**src/rtl/button_repeater.sv**
```systemverilog
// Per-channel press / auto-repeat / release pulse generator for debounced buttons.
// Every output is registered. Each channel runs its own small FSM and counter.
//
// state     | meaning
// IDLE      | button released, no counting
// WAIT_HOLD | pressed, counting toward the first repeat (or parked while repeat is disabled)
// REPEAT    | held past the first repeat, counting toward the next one
module button_repeater #(
  parameter int width            = 4,
  parameter int hold_count_max   = 62500000,
  parameter int repeat_count_max = 12500000
) (
  input  logic             clk,
  input  logic             rst_n,
  input  logic [width-1:0] debounced_signal,
  input  logic [width-1:0] repeat_en,
  output logic [width-1:0] press_pulse,
  output logic [width-1:0] repeat_pulse,
  output logic [width-1:0] release_pulse,
  output logic [width-1:0] held
);

  localparam int CNT_MAX = (hold_count_max > repeat_count_max) ? hold_count_max : repeat_count_max;
  localparam int CNT_W   = (CNT_MAX > 1) ? $clog2(CNT_MAX) : 1;
  localparam logic [CNT_W-1:0] HOLD_TC = CNT_W'(hold_count_max - 1);
  localparam logic [CNT_W-1:0] REP_TC  = CNT_W'(repeat_count_max - 1);

  typedef enum logic [1:0] {
    IDLE      = 2'd0,
    WAIT_HOLD = 2'd1,
    REPEAT    = 2'd2
  } state_e;

  for (genvar g = 0; g < width; g++) begin : g_ch
    state_e           state_q, state_d;
    logic [CNT_W-1:0] cnt_q, cnt_d;
    logic             prev_q;
    logic             press_q, press_d;
    logic             repeat_q, repeat_d;
    logic             release_q, release_d;
    logic             held_q;
    logic             rise, fall;

    assign rise = debounced_signal[g] & ~prev_q;
    assign fall = ~debounced_signal[g] & prev_q;

    // Outside IDLE with no edge the input is steadily high, so only the
    // enable and the counter matter here. Release beats a pending repeat.
    always_comb begin
      state_d   = state_q;
      cnt_d     = cnt_q;
      press_d   = 1'b0;
      repeat_d  = 1'b0;
      release_d = 1'b0;
      if (rise) begin
        press_d = 1'b1;
        state_d = WAIT_HOLD;
        cnt_d   = '0;
      end else if (fall) begin
        release_d = 1'b1;
        state_d   = IDLE;
        cnt_d     = '0;
      end else if (state_q != IDLE) begin
        if (!repeat_en[g]) begin
          state_d = WAIT_HOLD;
          cnt_d   = '0;
        end else if (cnt_q == ((state_q == WAIT_HOLD) ? HOLD_TC : REP_TC)) begin
          repeat_d = 1'b1;
          state_d  = REPEAT;
          cnt_d    = '0;
        end else begin
          cnt_d = cnt_q + CNT_W'(1);
        end
      end
    end

    always_ff @(posedge clk or negedge rst_n) begin
      if (!rst_n) begin
        state_q   <= IDLE;
        cnt_q     <= '0;
        prev_q    <= 1'b0;
        press_q   <= 1'b0;
        repeat_q  <= 1'b0;
        release_q <= 1'b0;
        held_q    <= 1'b0;
      end else begin
        state_q   <= state_d;
        cnt_q     <= cnt_d;
        prev_q    <= debounced_signal[g];
        press_q   <= press_d;
        repeat_q  <= repeat_d;
        release_q <= release_d;
        held_q    <= (state_d != IDLE);
      end
    end

    assign press_pulse[g]   = press_q;
    assign repeat_pulse[g]  = repeat_q;
    assign release_pulse[g] = release_q;
    assign held[g]          = held_q;
  end

endmodule

```
**config.mk**
```make
export PLATFORM = ihp-sg13g2
export DESIGN_NAME = button_repeater
export DESIGN_NICKNAME = d
export VERILOG_FILES = /design/src/rtl/button_repeater.sv
export SDC_FILE = /design/constraint.sdc
export NUM_CORES = 1
export LEC_CHECK = 0
export ABC_AREA = 1
export BUFFER_PORTS_ARGS = -buffer_cell sg13g2_buf_2
export CORE_MARGIN = 22
export CORE_UTILIZATION = 50
export CTS_CLUSTER_SIZE = 5
export DETAILED_ROUTE_END_ITERATION = 7
export PLACE_DENSITY = 0.75
export SYNTH_ARGS = -nofsm -noshare
export SYNTH_HDL_FRONTEND = slang
export SYNTH_SLANG_ARGS = --single-unit
```
**constraint.sdc**
```tcl
create_clock -name clk -period 2.5 [get_ports clk]
set_input_delay 0.5 -clock clk [delete_from_list [all_inputs] [get_ports clk]]
set_output_delay 0.5 -clock clk [all_outputs]
set_load 0.005 [all_outputs]
```
; Yosys cells after proc, flatten, opt, wreduce, memory -nomap -nowiden
; Cells that the tools add are included.
[op_classes]
addsub = 4
eq_ne = 8
mux = 76
bitwise = 16
n_reduce_logical = 12
[op_table]
columns = operator, count
row1 = 2-to-1 mux 26 bit, 24
row2 = "adder 26 x 1 -> 26 bit, second input constant", 4
row3 = equality test 26 bit, 4
row4 = 2-to-1 mux 2 bit, 20
row5 = 2-to-1 mux 1 bit, 32
row6 = nonzero test 2 bit, 8
row7 = nonzero test 3 bit, 4
row8 = bitwise AND 1 bit, 8
row9 = "equality test 2 x 1 -> 1 bit, second input constant", 4
row10 = inverter 1 bit, 8
[word_totals]
ff_bits = 132
in_bits = 10
out_inout_bits = 16
elab_cells = 144

; Logic depth before layout (Yosys ltp)
[logic_depth]
word_depth = 9
depth_mapped = 17
mapped_depth_nobuf = 17

; Worst setup path before layout
; No wires, ideal clock.
[synth_path]
path_kind = input -> register
from = in debounced_signal[2]
to = reg g_ch[2].cnt_q[25]
setup_time_ns = 0.119
arrival_ns = 1.672
setup_slack_ns = 0.710
cell_stages = 10
n_path_buf = 0
path_cell_list = xor2_1 nor2_1 nor3_2 nand4_1 nor3_2 nand4_1 nor3_2 nand2_1 nand2_1 nor2b_2
[synth_via]
elab_chain_len = 4
elab_cells_between_ends = 6
[synth_rtl]
columns = item, line
row1 = "start, declared", 15  ; input logic [width-1:0] debounced_signal,
row2 = inverter 1 bit, 45  ; assign fall = ~debounced_signal[g] & prev_q;
row3 = bitwise AND 1 bit, 45
row4 = 2-to-1 mux 26 bit, 59  ; end else if (fall) begin
row5 = 2-to-1 mux 26 bit, 55  ; if (rise) begin
row6 = "end signal, assigned", 88  ; cnt_q <= cnt_d;
row7 = "end, declared", 36  ; logic [CNT_W-1:0] cnt_q, cnt_d;
; Several ways; a longest one is shown, not always the timed one.
; A chain may end at the register's enable or synchronous reset.

; Worst setup path in the final report
; Same ends and word-level chain as after synthesis.

==> impl_metrics.toml <==
[cts]
numCtsBuffers = 49
post-cts-setup-buffers = 0
cts-root-buf = "buf_8"
cts_sinks = 132
cts_tree = "done"
clkLatencyLatePin_ps = 370
htree_levels = 5
cts_resized = 0
postCtsHoldBufs = 0
clockBufferDepth = 3
clk_pin_slew_worst_paths_ps = 30

[cells_and_area]
num_antenna_cells = 0
n_fill_cell = 1276
syn_to_final_growth_pct = 14.93
final_cells = 917
drive_above_1_share_pct = 10.14
fin_nets = 925

[logic_synthesis]
netlist.area_leader.share_pct = 53.31
ys_top_cells_by_area = "dfrbpq_1 53%, inv_1 6.6%, nor2_1 6.3%"
ys_ff_latch = 132
ys.flop_type = "dfrbpq_1"
synthCells = 831
synth.avg_cell_area_um2 = 14.60
yosysTopAreaCell = "dfrbpq_1"
syn_area_mm2 = 0.01213
yosysWarnings = 1
ys_types = 29
yosysSeqAreaShare_pct = 53.31
syn-num-nets = 841

[power]
switching_share_pct = 16.24
ir_drop_v = 0.01243
p_sw_mw = 0.9566
p_leak_nw = 712.2
internal-power_mw = 4.933
power_mw = 5.890
power_frac_seq_pct = 50.8
p_per_area_mw_per_mm2 = 422.5
power_frac_clock_pct = 45.2
p_comb_share_pct = 3.9

[sta]
tightest_slew_ps = 346.0
setup_ws_ps = 658.8
drv_fanout = 1
clock_skew_ps = 7.541
finalMaxSlewViolations = 0
whs_ps = 235.1
tns_ps = 0
timing.fmax_mhz = 543.1
max_slew_margin_pct = 86.20
min_period_ps = 1841
finalCritPeriodShare_pct = 73.65
rsz0062_at_grt = "no"
finalHoldViolCount = 0
setup_viol = 0

[grt]
overflow = 0
grt_pass1_vias = 5652
grt_antenna_before_repair = 0
grt_max_degree = 17
grt_use_total_pct = 7.129
grt_pass1_wl_um = 33750

[route]
viasPerCell = 6.075
wl_metal4_um = 473
wirelength_um = 19990
wl_metal2_um = 10900
wl_metal3_um = 8578
drc = 0
ant_nets = 0
vias = 5571
wire_per_inst_um = 21.80
first_iter_violations = 242
first_pass_iters = 4

[place]
place_worst_setup_slack_ps = 332.7
hpwl_um = 14870
dp_cells = 864
place_congestion = 0.4661
numPortBuffers = 25

[floorplan]
core_area_mm2 = 0.02410
die_x_um = 199.8
rows = 41
n_tap_cell = 0
die_h_um = 199.8
initial_core_util_pct = 50.32
die_area_mm2 = 0.03990
pin_count = 26

[critical_path]
cp.arrival_ps = 2090
cp_slowest_stage_delay_ps = 290
critPathLaunchType = "input pin"
cp_slowest_cell = "nand4_1"
path_cells = "buf_2 -> xor2_1 -> nor2_1 -> nor3_2 -> nand4_1 -> nor3_2 -> nand4_1 -> nor3_2 -> nand2_1 -> nand2_1 -> nor2b_2"
worst-path-buf-inv = 1
crit_family = "simple AND/OR/NAND/NOR gates"
crit_required_ps = 2750
end_kind = "register"
worst_path_most_repeated_cell = "nor3_2"
path_class = "in -> reg"
cp_max_fo = 5

[outcome]
violations = "max-fanout violations"
status = "complete, but fails checks"

[run]
cap_violations = 0

[worst_hold_path]
min_path_type = "in -> reg"
## cell families after synthesis
kind of cell | count (synthesis) | synth area share (%)
flops | 132 | 53.31
compound gates | 91 | 7.283
simple gates | 429 | 30.56
buf+inv | 174 | 8.243
xor+xnor | 5 | 0.5984
## worst paths after layout
kind	to	startpoint	slack (ps)	cells after the start
worst max-delay path	g_ch[2].cnt_q[25]$_DFFE_PN0P_	debounced_signal[2]	660	11
worst min-delay path	g_ch[0].prev_q$_DFF_PN0_	debounced_signal[0]	240	1
worst max register to register	g_ch[2].cnt_q[25]$_DFFE_PN0P_	g_ch[2].prev_q$_DFF_PN0_	660	10
worst min register to register	g_ch[3].press_q$_DFF_PN0_	g_ch[3].prev_q$_DFF_PN0_	260	1
max in group asynchronous	g_ch[0].cnt_q[10]$_DFFE_PN0P_	rst_n	1420	4
min in group asynchronous	g_ch[2].cnt_q[19]$_DFFE_PN0P_	rst_n	400	1
## power by group through the flow
stage / Clock (mW) / Sequential, mW / Combinational (mW)
2_1_floorplan: 0 / 3.01 / 0.143
3_3_place_gp: 0 / 3.01 / 0.231
3_5_place_dp: 0 / 3.01 / 0.233
4_1_cts: 2.69 / 2.99 / 0.236
5_1_grt: 2.79 / 3.00 / 0.266
6_report: 2.66 / 2.99 / 0.232
## cell usage in the layout, fill, tap and decap left out, drive strengths merged, types with 29 or more instances in the layout
| master | instances |
|---|---|
| a21oi | 44 |
| buf | 110 |
| dfrbpq | 132 |
| inv | 150 |
| nand2 | 103 |
| nand3 | 52 |
| nand4 | 29 |
| nor2 | 114 |
| nor3 | 77 |
| o21ai | 31 |
## cell usage after synthesis (all sizes together), types with 3 or more instances
library cell / instances
inv: 146
dfrbpq: 132
nor2: 114
nand2: 103
nor3: 77
nand3: 52
a21oi: 44
o21ai: 31
nand4: 29
buf: 28
nor4: 14
nor2b: 13
nand2b: 8
a221oi: 7
a22oi: 7
and2: 6
nand3b: 6
and3: 4
xor2: 3
## state kept, by name (all words and copies together) (netlist names)
register        flops
g_ch.repeat_q       4
g_ch.press_q        4
g_ch.release_q      4
g_ch.held_q         4
g_ch.cnt_q        104
g_ch.prev_q         4
g_ch.state_q        8
## stage by stage
stage	instance area (um^2)	util, %
floorplan	12130	-
global placement	12410	51.51
detailed placement	12410	51.51
CTS	13940	57.84
global route	13940	57.84
finish	13940	57.84
## cell type report
cell class / instances / area [um^2] / share of cell area (%)
clock buffer: 49 / 1504 / 10.79
clock inverter: 4 / 21.77 / 0.1562
inverter: 146 / 794.7 / 5.701
multi-input combinational: 525 / 4663 / 33.45
sequential: 132 / 6467 / 46.39
timing repair buffer: 61 / 489.9 / 3.514
## layer usage
layer,share of wire (%),GRT usage [%]
Metal2,55,18.23
Metal3,43,11.05
Metal5,0.18,0
Metal4,2.4,0.06784
## worst register-to-register path: cells and delay by family, from the launching register on
| family | cells | stage delay [ps] |
|---|---|---|
| AND/OR/NAND/NOR | 9 | 1360 |
| flip-flops | 1 | 200 |
| XOR/XNOR | 1 | 150 |
Power figures use the tool's default switching activity.
